### src/rtl/pc_sequencer.sv
// ---------------------------------------------------------------------------
// pc_sequencer
//
// Fetch-stage controller for the PC register. Every cycle it chooses the next
// fetch address from sequential fetch, branch/jump redirect, eret return and
// exception entry, and arbitrates that choice against hazard stalls. A
// redirect that shows up while the pipeline is stalled is parked in an
// internal register and released on the first unstalled cycle. It also flags
// misaligned or out-of-range fetch addresses for the exception logic.
//
// Ports:
//   clk         in   1   system clock, rising-edge state updates
//   reset       in   1   asynchronous, active-low reset
//   pc          in  32   current PC register value
//   stall       in   1   hazard-unit stall, PC must hold while high
//   br_valid    in   1   D-stage branch/jump taken
//   br_target   in  32   branch/jump target, qualified by br_valid
//   eret_valid  in   1   eret resolved this cycle
//   epc         in  32   eret return address, qualified by eret_valid
//   exc_req     in   1   exception/interrupt request from CP0
//   npc         out 32   next PC, to PC register NPC
//   pc_en       out  1   PC write enable, to PC register EN
//   req         out  1   exception entry, to PC register Req
//   adel_if     out  1   fetch address error for the current pc
//   pend        out  1   a buffered redirect is outstanding
// ---------------------------------------------------------------------------
module pc_sequencer #(
  parameter logic [31:0] RESET_PC = 32'h0000_3000,
  // Handler entry is applied by the PC register itself when req=1; kept here
  // so the address map of the fetch stage lives in one place.
  parameter logic [31:0] EXC_PC   = 32'h0000_4180,
  parameter logic [31:0] IM_LO    = 32'h0000_3000,
  parameter logic [31:0] IM_HI    = 32'h0000_6FFC
) (
  input  logic        clk,
  input  logic        reset,
  input  logic [31:0] pc,
  input  logic        stall,
  input  logic        br_valid,
  input  logic [31:0] br_target,
  input  logic        eret_valid,
  input  logic [31:0] epc,
  input  logic        exc_req,
  output logic [31:0] npc,
  output logic        pc_en,
  output logic        req,
  output logic        adel_if,
  output logic        pend
);

  typedef enum logic {
    RUN  = 1'b0,
    PEND = 1'b1
  } state_t;

  state_t      state_q, state_d;
  logic [31:0] pend_target_q, pend_target_d;
  logic [31:0] seq_pc;
  logic [31:0] redirect_target;
  logic        redirect_valid;

  // Sequential fetch address; the 32-bit add wraps naturally at 2^32.
  assign seq_pc = pc + 32'd4;

  // eret outranks a branch arriving in the same cycle.
  assign redirect_valid  = eret_valid | br_valid;
  assign redirect_target = eret_valid ? epc : br_target;

  // State register: RUN/PEND plus the parked redirect target. Reset pulls the
  // FSM back to RUN asynchronously so pend drops without waiting for an edge.
  always_ff @(posedge clk or negedge reset) begin
    if (!reset) begin
      state_q       <= RUN;
      pend_target_q <= 32'h0;
    end else begin
      state_q       <= state_d;
      pend_target_q <= pend_target_d;
    end
  end

  // Next-state and output decision. Everything is zero-cycle: the PC register
  // consumes npc/pc_en/req at the following rising edge. While reset is held
  // the boot address is presented and the PC register is not enabled.
  always_comb begin
    state_d       = state_q;
    pend_target_d = pend_target_q;
    npc           = seq_pc;
    pc_en         = 1'b0;
    req           = 1'b0;

    if (!reset) begin
      npc     = RESET_PC;
      state_d = RUN;
    end else if (exc_req) begin
      // Exception entry ignores stall and throws away any parked redirect.
      req     = 1'b1;
      npc     = seq_pc;
      state_d = RUN;
    end else if (state_q == PEND) begin
      // New redirects are ignored here: the redirecting instruction is still
      // held in D and will re-assert, but the parked target is authoritative.
      npc   = pend_target_q;
      pc_en = ~stall;
      if (!stall) begin
        state_d = RUN;
      end
    end else if (redirect_valid) begin
      npc = redirect_target;
      if (stall) begin
        pend_target_d = redirect_target;
        state_d       = PEND;
      end else begin
        pc_en = 1'b1;
      end
    end else begin
      npc   = seq_pc;
      pc_en = ~stall;
    end
  end

  assign pend = (state_q == PEND);

  // Fetch address error is purely a function of the current pc.
  assign adel_if = (pc[1:0] != 2'b00) || (pc < IM_LO) || (pc > IM_HI);

endmodule
### config.mk
export PLATFORM = ihp-sg13g2
export DESIGN_NAME = pc_sequencer
export DESIGN_NICKNAME = d
export VERILOG_FILES = /design/src/rtl/pc_sequencer.sv
export SDC_FILE = /design/constraint.sdc
export NUM_CORES = 1
export LEC_CHECK = 0
export BUFFER_PORTS_ARGS = -buffer_cell sg13g2_buf_2
export CORE_MARGIN = 20
export CORE_UTILIZATION = 52
export CTS_CLUSTER_DIAMETER = 30
export DETAILED_ROUTE_END_ITERATION = 12
export PLACE_DENSITY = 0.83
export SLEW_MARGIN = 20
export SYNTH_ARGS = -nofsm -noshare
export SYNTH_HDL_FRONTEND = slang
export SYNTH_SLANG_ARGS = --single-unit
### constraint.sdc
create_clock -name clk -period 2 [get_ports clk]
set_clock_uncertainty 0.2 [all_clocks]
set_input_delay 0.4 -clock clk [delete_from_list [all_inputs] [get_ports clk]]
set_output_delay 0.4 -clock clk [all_outputs]
set_load 0.02 [all_outputs]
# Yosys cells after proc, flatten, opt, wreduce, memory -nomap -nowiden
# Index checks and enable logic that the tools add are counted.
# classes
add_sub_neg	1
order_cmp	2
n_mux	17
n_bitwise	4
n_reduce_logical	4
# op_table
operator	count
two-way mux 32 bit	5
adder 32 x 3 -> 32 bit, second input constant	1
> comparator 32 x 15 -> 1 bit, second input constant	1
< comparator 32 x 14 -> 1 bit, second input constant	1
two-way mux 1 bit	12
AND reduction 5 bit	1
inverter 1 bit	3
logical OR 1 bit	2
nonzero test 2 bit	1
bitwise OR 1 bit	1
# totals
register_bits	33
in_bits	102
output_inout_bits	36
wordCells	30

# Depth between registers and ports, before layout
# Gate-level depths: netlist (run 1).
# logic_depth
depth_word	5
ltp_mapped	9
ltp_nobuf	5

# Least setup slack after synthesis (run 1)
# Ideal clock, no wire load.
# synth_timing
kind	in2out
start	input port pc[5]
end	output port npc[24]
t_arrival_ns	1.377
t_required_ns	1.400
slack_ns	0.023
cell_stages	7
path_buffers	2
path_cell_list	nand4_1 -> buf_2 -> nor4_2 -> buf_8 -> nand4_1 -> xor2_1 -> o21ai_1
# synth_via
elab_chain_cells	5
# synth_lines
element	line	rtl
from (decl)	37	input logic [31:0] pc,
adder 32 x 3 -> 32 bit *	63	assign seq_pc = pc + 32'd4;
two-way mux 32 bit	107	end else if (redirect_valid) begin
two-way mux 32 bit	99	end else if (state_q == PEND) begin
two-way mux 32 bit *	94	end else if (exc_req) begin
two-way mux 32 bit *	91	if (!reset) begin
to (decl)	44	output logic [31:0] npc,
# Every way passes the cells marked *; elsewhere a longest branch is shown, timed or not.

# Final worst setup path (run 1)
# layout_timing
start	input port pc[2]
end	output port npc[28]
# The elaborated chain is that of the path after synthesis.

==> results of run 1 <==
metrics by stage:
step	hold WS, ns	setup slack (ns)	std cells	TNS [ns]	power, mW
finish	0.105	-0.134	673	-1.50	1.93
global placement	0.0895	-0.0904	653	-1.06	1.55
CTS	0.107	-0.122	671	-1.05	1.93
floorplan	0.0815	0.0229	468	0	1.35
detailed placement	0.0940	-0.156	653	-1.73	1.58
global route	0.119	-0.209	673	-3.09	2.02
placed cells by master (no fill, tap or decap):
| cell | count |
|---|---|
| nor2_2 | 5 |
| buf_8 | 4 |
| nor2_1 | 43 |
| nand3_1 | 7 |
| buf_4 | 12 |
| or4_1 | 1 |
| a22oi_1 | 25 |
| a21oi_1 | 80 |
| buf_2 | 150 |
| xnor2_1 | 8 |
| and2_1 | 4 |
| nand2_2 | 1 |
| buf_16 | 1 |
| dfrbpq_1 | 33 |
| inv_1 | 20 |
| nand4_1 | 14 |
| a221oi_1 | 7 |
| and4_1 | 1 |
| and3_1 | 4 |
| nand2_1 | 55 |
| nor4_1 | 5 |
| nor4_2 | 1 |
| o21ai_1 | 58 |
| xor2_1 | 21 |
| a21o_1 | 1 |
| nor3_2 | 2 |
| nor3_1 | 2 |
| buf_1 | 73 |
| nor2b_1 | 35 |
how the worst min path moves through the flow:
stage                       from                 to  cells past startpoint
2_1_floorplan  pend_target_q[10]  pend_target_q[10]                      2
3_3_place_gp   pend_target_q[19]  pend_target_q[19]                      2
3_5_place_dp   pend_target_q[11]  pend_target_q[11]                      2
4_1_cts        pend_target_q[23]  pend_target_q[23]                      2
5_1_grt         pend_target_q[9]   pend_target_q[9]                      2
6_report       pend_target_q[23]  pend_target_q[23]                      2
power by group through the flow:
stage	clock (mW)	sequential, mW	combinational [mW]
2_1_floorplan	0	1.09	0.262
3_3_place_gp	0	1.10	0.455
3_5_place_dp	0	1.11	0.473
4_1_cts	0.352	1.10	0.479
5_1_grt	0.381	1.11	0.535
6_report	0.344	1.10	0.487
routing by layer:
layer / vias up / track usage (%)
Metal1: 2071 / -
Metal2: 1808 / 26.1
Metal3: 139 / 16.1
Metal4: 3 / 0.550
Metal5: - / 0
worst max-delay path, stage by stage:
cell,delay (ns)
buf_16,0.05
nand4_1,0.14
buf_4,0.12
nor4_2,0.14
buf_4,0.17
buf_2,0.08
nand4_1,0.10
xor2_1,0.12
o21ai_1,0.09
buf_2,0.12
flip-flops by register name, indices dropped and copies added, names as in the netlist:
name           count
pend               1
pend_target_q     32
repair_timing:
| item | CTS | global route |
|---|---|---|
| setup buffers | 2 | 3 |
| resized for setup | 6 | 13 |
| setup endpoints to repair | 23 | 32 |
| pin swaps | 12 | 13 |
layout make-up:
type | instances | share of cell area [%]
clock inverters | 7 | 0.505
repair buffers | 231 | 27.5
flip-flops and latches | 33 | 21.4
inverters | 13 | 0.938
clock buffers | 9 | 1.73
multi-input cells | 380 | 47.9
logic make-up after synthesis:
| family | count (synthesis) |
|---|---|
| AO/OA/AOI/OAI | 171 |
| flip-flops | 33 |
| AND/OR/NAND/NOR | 180 |
| buffers and inverters | 55 |
| XOR/XNOR | 29 |
Yosys cell counts, drive strengths merged, types with 8 or more instances:
cell type,n
xnor2,8
nor2b,35
inv,13
nand2,56
a21oi,80
dfrbpq,33
nand4,14
nor2,48
o21ai,58
a22oi,25
buf,42
xor2,21
==> impl_metrics.tcl, run 1 <==
set metrics [dict create \
    syn-cell-area_mm2 0.00562 \
    die_h_um 144 \
    path_class "in2out" \
    final_util_pct 74.0 \
    drt_iter0_drc 297 \
    ys_seq_area_share_pct 28.7 \
    hpwl_um 13700 \
    worst_setup_path_start_kind "primary input" \
    synth_compound_area_share_pct 29.1 \
    overflow 0 \
    internal_power_mw 1.44 \
    max_freq_ghz 0.469 \
    synth_flop_cell "dfrbpq_1" \
    ir_worst_vdd_mv 3.72 \
    wl_metal2_um 8240 \
    cp-end-kind "output pin" \
    synth-simple-area-share_pct 27.0 \
    syn_to_final_growth_pct 34.1 \
    drv_fanout 0 \
    wire_per_inst_um 24.2 \
    grt_usage_pct 10.4 \
    drive_gt1_share_pct 26.2 \
    synth_comb_area_leader "compound AO/OA/AOI/OAI gates" \
    regArea_mm2 0.00162 \
    htree_levels 3 \
    ys_warn_count 1 \
    die_x_um 144 \
    grt_pass1_vias 3856 \
    leakagePower_nw 208 \
    place_area_mm2 0.00723 \
    cts_tree "built" \
    r2r-start "pend" \
    finalWeightedCongestion 0.589 \
    synth_top_cell_by_area "dfrbpq_1" \
    tap-cell-count 0 \
    synth_fp_nets 570 \
    drt-total-wl_um 16300 \
    ff2ff_setup_slack_ns 0.43 \
    cts_hold_buf 0 \
    yosys-top-cells-area "dfrbpq_1 29%, a21oi_1 13%, o21ai_1 9.4%, nand2_1 7.2%, nor2_1 6.1%" \
    crit_path_max_fanout 8 \
    clock_latency_ns 0.22 \
    avgSynthCellArea_um2 12.0 \
    period_share_pct 107 \
    wl_metal3_um 7070 \
    grt_max_degree 9 \
    synth_cell_type_count 26 \
    reg2reg_to "pend_target_q[10]" \
    via_count 4021 \
    num_rows 26 \
    nets 770 \
    slew_viol_final 0 \
    drv_cap 0 \
    r2r_cells 7 \
    path_clk_slew_ns 0.04 \
    ys_ff_latch 33 \
    fin_ws_ns -0.134 \
    required_ns 1.40 \
    synthXorXnorAreaFrac_pct 7.49 \
    rsz0062_at_grt "yes" \
    via_per_inst 5.97 \
    wl_metal4_um 960 \
    cts-root-buf "buf_4" \
    drtAntennaViolNets 0 \
    clockBufferDepth 2 \
    pwr_density_cell_mw_per_mm2 256 \
    violations "setup timing" \
    cts_buffers 9 \
    nFillCells 537 \
    final_area_mm2 0.00754 \
    relSlewSlack_pct 90.7 \
    outcome "finished with violations" \
    hold_class "reg2reg" \
    dieArea_mm2 0.0207 \
    antenna_found_initial 0 \
    firstDrtPassIters 4 \
    n_antenna_cell 0 \
    portBuffers 137 \
    worstPathArrival_ns 1.53 \
    cts_sinks 33 \
    hold_viol 0 \
    combinationalPowerShare_pct 25.3 \
    io_pins 138 \
    grt_pass1_wl_um 24600 \
    cp-endpoint "npc[28]" \
    setup_viol 21 \
    crit_path_start "pc[2]" \
    worst_slew_pin_slew_ns 0.234 \
    fin_crit_ns 2.13 \
    switchingPower_mw 0.484 \
    p_sw_share_pct 25.1 \
    power_frac_clock_pct 17.8 \
    drc 0 \
    start_util_pct 55.2 \
    power_frac_seq_pct 56.9 \
    multiInputGateArea_mm2 0.00361 \
    synth_mux_area_share_pct 0 \
    synth_top_area_share_pct 28.7 \
    top_layer "Metal5" \
    synth_cells 468 \
    fp.coreArea_mm2 0.0102 \
]
Power figures use the tool's default switching activity.
==> run 2, diff against run 1 <==
--- a/config.mk
+++ b/config.mk
@@ -6,11 +6,12 @@
 export NUM_CORES = 1
 export LEC_CHECK = 0
 export BUFFER_PORTS_ARGS = -buffer_cell sg13g2_buf_2
-export CORE_MARGIN = 20
+export CORE_MARGIN = 24
 export CORE_UTILIZATION = 52
 export CTS_CLUSTER_DIAMETER = 30
 export DETAILED_ROUTE_END_ITERATION = 12
 export PLACE_DENSITY = 0.83
+export RECOVER_POWER = 50
 export SLEW_MARGIN = 20
 export SYNTH_ARGS = -nofsm -noshare
 export SYNTH_HDL_FRONTEND = slang
==> run 2 against run 1 <==
Net effect: clock power rose by 2%; sequential cell count did not move; utilization fell by 0.053 points; critical path depth fell by 2; die area rose by 11%; non-clock buffer count fell by 3; power rose by 0.82%; the flow still finishes with violations (setup timing); wire length rose by 6.9%; design area barely moved; count of clock-buffer cells in the layout did not move.
==> impl_metrics.tcl, run 2 (same netlist as run 1, synthesis figures left out) <==
set metrics [dict create \
    start_util_pct 55.2 \
    drc 0 \
    wl_metal3_um 7570 \
    worstPathArrival_ns 1.51 \
    layout_common_cells "144 x buf_2, 80 x a21oi_1, 75 x buf_1" \
    overflow 0 \
    rsz0062_at_grt "yes" \
    worst_slew_pin_slew_ns 0.253 \
    ff2ff_setup_slack_ns 0.54 \
    total_power_mw 1.94 \
    critPathMostFrequentCell "buf_2" \
    fin_crit_ns 2.11 \
    violations "setup timing" \
    path_class "in2out" \
    min_to "pend_target_q[24]" \
    dieArea_mm2 0.0231 \
    nFillCells 520 \
    max_freq_ghz 0.475 \
    clockBufferDepth 2 \
    crit_slowest_cell "nand4_1" \
    fp.coreArea_mm2 0.0102 \
    finalWeightedCongestion 0.592 \
    drt_iter0_drc 283 \
    wl_metal2_um 8860 \
    cts_buffers 9 \
    fin_ws_ns -0.107 \
    leakagePower_nw 209 \
    wire_per_inst_um 26.0 \
    path_cells "buf_2 > nand4_1 > nor4_2 > buf_2 > nand4_1 > xor2_1 > o21ai_1 > buf_2" \
    cts_tree "built" \
    wl_metal4_um 1010 \
    drtAntennaViolNets 0 \
    cts-root-buf "buf_4" \
    hpwl_um 14600 \
    whs_path_depth 2 \
    relSlewSlack_pct 89.9 \
    die_x_um 152 \
    final_util_pct 74.0 \
    final_cells 670 \
    nets 767 \
    clock_latency_ns 0.23 \
    tap-cell-count 0 \
    n_antenna_cell 0 \
    hp-start "pend_target_q[24]" \
    setup_viol 20 \
    hold_class "reg2reg" \
    htree_levels 3 \
    hold_viol 0 \
    grt_usage_pct 9.91 \
    reg2reg_to "pend_target_q[20]" \
    grt_pass1_vias 3968 \
    die_h_um 152 \
    pwr_density_cell_mw_per_mm2 258 \
    r2r_cells 6 \
    drv_fanout 0 \
    drv_cap 0 \
    slew_viol_final 0 \
    dpl.cell_count 655 \
    grt_max_degree 9 \
    cts_hold_buf 0 \
    num_rows 26 \
    drive_gt1_share_pct 25.7 \
    final_common_cell "buf_2" \
    worst_setup_path_start_kind "primary input" \
    via_count 4106 \
    io_pins 138 \
    period_share_pct 105 \
    cp-end-kind "output pin" \
    cts_sinks 33 \
    outcome "finished with violations" \
    regMostFlops "pend_target_q" \
    drt-total-wl_um 17400 \
    required_ns 1.40 \
    via_per_inst 6.13 \
    max_stage_delay_ns 0.19 \
    path_clk_slew_ns 0.04 \
    crit_path_max_fanout 7 \
    syn_to_final_growth_pct 34.0 \
    ir_worst_vdd_mv 3.86 \
    antenna_found_initial 0 \
    firstDrtPassIters 4 \
    r2r-start "pend" \
    grt_pass1_wl_um 26200 \
    portBuffers 137 \
    largest_reg_flops 32 \
]
[run 2: changes by cell type in the layout (fill, tap and decap cells not counted)]
| cell | previous run | this run |
|---|---|---|
| buf_1 | 73 | 75 |
| buf_2 | 150 | 144 |
| nor2b_1 | 35 | 34 |
| nor4_2 | 1 | 2 |
| nor2b_2 | 0 | 1 |
| nor2_2 | 5 | 4 |
| nor4_1 | 5 | 4 |
| buf_8 | 4 | 5 |
| nor2_1 | 43 | 44 |
[run 2: timing repair]
| item | CTS | global route |
|---|---|---|
| endpoints found under the setup margin | 24 | 26 |
| setup buffers | 0 | 0 |
| pin swaps | 27 | 6 |
| resized for setup | 7 | 13 |
[run 2: through the flow]
step,hold WS (ns),cell area [µm²],setup WS (ns),TNS [ns]
after floorplan,0.0815,5620,0.0229,0
after detailed placement,0.0947,7240,-0.128,-1.98
after global placement,0.0903,7240,-0.106,-1.41
final,0.107,7540,-0.107,-1.35
after CTS,0.108,7460,-0.0926,-1.09
after global routing,0.126,7540,-0.209,-3.37
[run 2: power by group]
| part | total, mW | switching [mW] | internal (mW) |
|---|---|---|---|
| logic | 0.494 | 0.274 | 0.220 |
| clock network | 0.352 | 0.177 | 0.175 |
| registers | 1.10 | 0.0474 | 1.05 |
| total | 1.94 | 0.498 | 1.45 |
[run 2: final cells by class]
cell class	instances	area (µm²)	share of cell area, %
clock buffers	9	131	1.73
clock inverters	7	38.1	0.506
inverters	13	70.8	0.939
multi-input cells	380	3620	48.1
flip-flops and latches	33	1620	21.4
repair buffers	228	2060	27.3
[run 2: worst max path at each step]
stage / from / to / slack (ns) / depth (start not counted)
2_1_floorplan: pc[5] / npc[24] / 0.02 / 7
3_3_place_gp: pc[5] / npc[31] / -0.11 / 9
3_5_place_dp: pc[5] / npc[30] / -0.13 / 9
4_1_cts: pc[2] / npc[24] / -0.09 / 9
5_1_grt: pc[2] / npc[24] / -0.21 / 9
6_report: pc[14] / npc[28] / -0.11 / 8
[run 2: per-layer routing]
metal   up-vias  share of wire [%]  GRT usage [%]
Metal1     2063                  -              -
Metal3      168                 43           15.1
Metal2     1873                 51           25.0
Metal4        2                5.8          0.716
Metal5        -                  0              0
[run 2: worst max-delay path: cells and delay by family]
family,cells,cell delay (ns)
xor gates and xnor gates,1,0.13
AOI/OAI and AO/OA,1,0.12
buffers and inverters,3,0.36
and+or+nand+nor,3,0.49
==> run 3, diff against run 2 <==
--- a/config.mk
+++ b/config.mk
@@ -6,11 +6,12 @@
 export NUM_CORES = 1
 export LEC_CHECK = 0
 export BUFFER_PORTS_ARGS = -buffer_cell sg13g2_buf_2
+export CORE_ASPECT_RATIO = 1.4
 export CORE_MARGIN = 24
-export CORE_UTILIZATION = 52
+export CORE_UTILIZATION = 45
 export CTS_CLUSTER_DIAMETER = 30
 export DETAILED_ROUTE_END_ITERATION = 12
-export PLACE_DENSITY = 0.83
+export PLACE_DENSITY = 0.73
 export RECOVER_POWER = 50
 export SLEW_MARGIN = 20
 export SYNTH_ARGS = -nofsm -noshare
==> run 3 against run 2 <==
Net effect: the run still ends with setup timing unresolved; critical path depth grew 2; first-iteration DRC count grew 7.1%; combinational power grew 0.8%; register-to-register slack gained 0.07 ns.
==> impl_metrics.tcl, run 3 (same netlist as run 1, synthesis figures left out) <==
set metrics [dict create \
    htree_levels 3 \
    leakagePower_nw 316 \
    max_stage_delay_ns 0.16 \
    cts_hold_buf 0 \
    largest_reg_flops 32 \
    dpl.cell_count 652 \
    portBuffers 137 \
    drtAntennaViolNets 0 \
    drt_iter0_drc 303 \
    worst_slew_pin_slew_ns 0.293 \
    critPathMostFrequentCell "buf_2" \
    tns_ns -1.46 \
    critPathBufInv 5 \
    nFillCells 708 \
    cts-root-buf "buf_4" \
    fin_crit_ns 2.14 \
    hold_viol 0 \
    drive_gt1_share_pct 25.5 \
    die_h_um 180 \
    hpwl_um 14700 \
    hold-worst-slack_ns 0.108 \
    ff2ff_setup_slack_ns 0.61 \
    final_common_cell "buf_2" \
    fp.coreArea_mm2 0.0121 \
    via_count 4029 \
    grt_use_metal2_pct 26.5 \
    grt_pass1_vias 3833 \
    path_cells "buf_16 > nand4_1 > buf_4 > nor4_2 > buf_2 > buf_1 > nand3_1 > xor2_1 > o21ai_1 > buf_2" \
    layout_common_cells "139 x buf_2, 80 x a21oi_1, 79 x buf_1" \
    drc 0 \
    cpLargestDelayFamily "buffers and inverters" \
    fin_ws_ns -0.136 \
    hold_class "reg2reg" \
    cts_tree "built" \
    dieArea_mm2 0.0257 \
    grt_usage_pct 9.14 \
    crit_slowest_cell "nor4_2" \
    rsz0062_at_grt "yes" \
    grtUsagemetal4_pct 0 \
    wire_per_inst_um 25.6 \
    violations "setup timing" \
    drv_cap 0 \
    grt_pass1_wl_um 26100 \
    firstDrtPassIters 4 \
    switchingPower_mw 0.484 \
    regMostFlops "pend_target_q" \
    p_sw_share_pct 25.0 \
    max_freq_ghz 0.468 \
    final_cells 675 \
    crit_path_max_fanout 6 \
    antenna_found_initial 0 \
    power_frac_seq_pct 56.6 \
    pwr_density_cell_mw_per_mm2 253 \
    nets 772 \
    cts_sinks 33 \
    path_class "in2out" \
    relSlewSlack_pct 88.3 \
    worstPathArrival_ns 1.54 \
    worst_setup_path_start_kind "primary input" \
    overflow 0 \
    combinationalPowerShare_pct 25.7 \
    power_frac_clock_pct 17.8 \
    n_antenna_cell 0 \
    via_per_inst 5.97 \
    clock_latency_ns 0.22 \
    period_share_pct 107 \
    setup_viol 20 \
    use_metal3_pct 11.6 \
    finalWeightedCongestion 0.520 \
    slew_viol_final 0 \
    num_rows 34 \
    ir_worst_vdd_mv 3.56 \
    io_pins 138 \
    cp-end-kind "output pin" \
    grt_max_degree 9 \
    final_util_pct 63.3 \
    syn_to_final_growth_pct 36.1 \
    clockBufferDepth 2 \
    path_clk_slew_ns 0.04 \
    drt-total-wl_um 17300 \
    drv_fanout 0 \
    top_usage_layer "Metal2" \
    internal_power_mw 1.45 \
    start_util_pct 46.5 \
    tap-cell-count 0 \
    required_ns 1.40 \
    cts_buffers 9 \
    die_x_um 142 \
    outcome "finished with violations" \
]
==> run 3: area by class of cell <==
type	instances	area [µm²]	area share, %
multi-input cells	380	3610	47.2
repair buffers	233	2190	28.6
flip-flops and latches	33	1620	21.1
clock buffers	9	131	1.71
inverters	13	70.8	0.924
clock inverters	7	38.1	0.498
==> run 3: repair_timing <==
action,in CTS,in global routing
setup buffers,4,3
endpoints found under the hold margin,0,0
pin swaps,11,9
gates resized for setup,14,13
setup endpoints to repair,20,30
==> run 3: metal layers <==
layer | part of all wire (%) | wire length [µm]
Metal2 | 57 | 9930
Metal3 | 37 | 6370
Metal4 | 5.6 | 974
Metal5 | 0 | 0
==> run 3: tightest hold or removal path, stage by stage, from the launching register on <==
cell	delay, ns
dfrbpq_1	0.18
nor2_1	0.06
a21oi_1	0.03
==> run 3: path summary, 6_finish.rpt <==
path | startpoint | to | cells past startpoint
worst max-delay path | pc[13] | npc[22] | 10
worst min-delay path | pend_target_q[31] | pend_target_q[31] | 2
worst max register to register | pend | pend_target_q[16] | 6
worst min register to register | pend_target_q[31] | pend_target_q[31] | 2
max in group asynchronous | reset | pend_target_q[18] | 3
min in group asynchronous | reset | pend_target_q[4] | 1
==> run 3: power by group through the flow <==
stage | clock network [mW] | registers, mW | logic [mW]
2_1_floorplan | 0 | 1.09 | 0.262
3_3_place_gp | 0 | 1.10 | 0.460
3_5_place_dp | 0 | 1.10 | 0.477
4_1_cts | 0.348 | 1.10 | 0.490
5_1_grt | 0.383 | 1.10 | 0.554
6_report | 0.344 | 1.10 | 0.498
==> run 3: per-stage QoR <==
stage	cell area, µm²	power, mW	setup slack, ns
2_1_floorplan	5620	1.35	0.0229
3_3_place_gp	7230	1.56	-0.146
3_5_place_dp	7230	1.58	-0.228
4_1_cts	7580	1.93	-0.188
5_1_grt	7650	2.04	-0.279
6_report	7650	1.94	-0.136
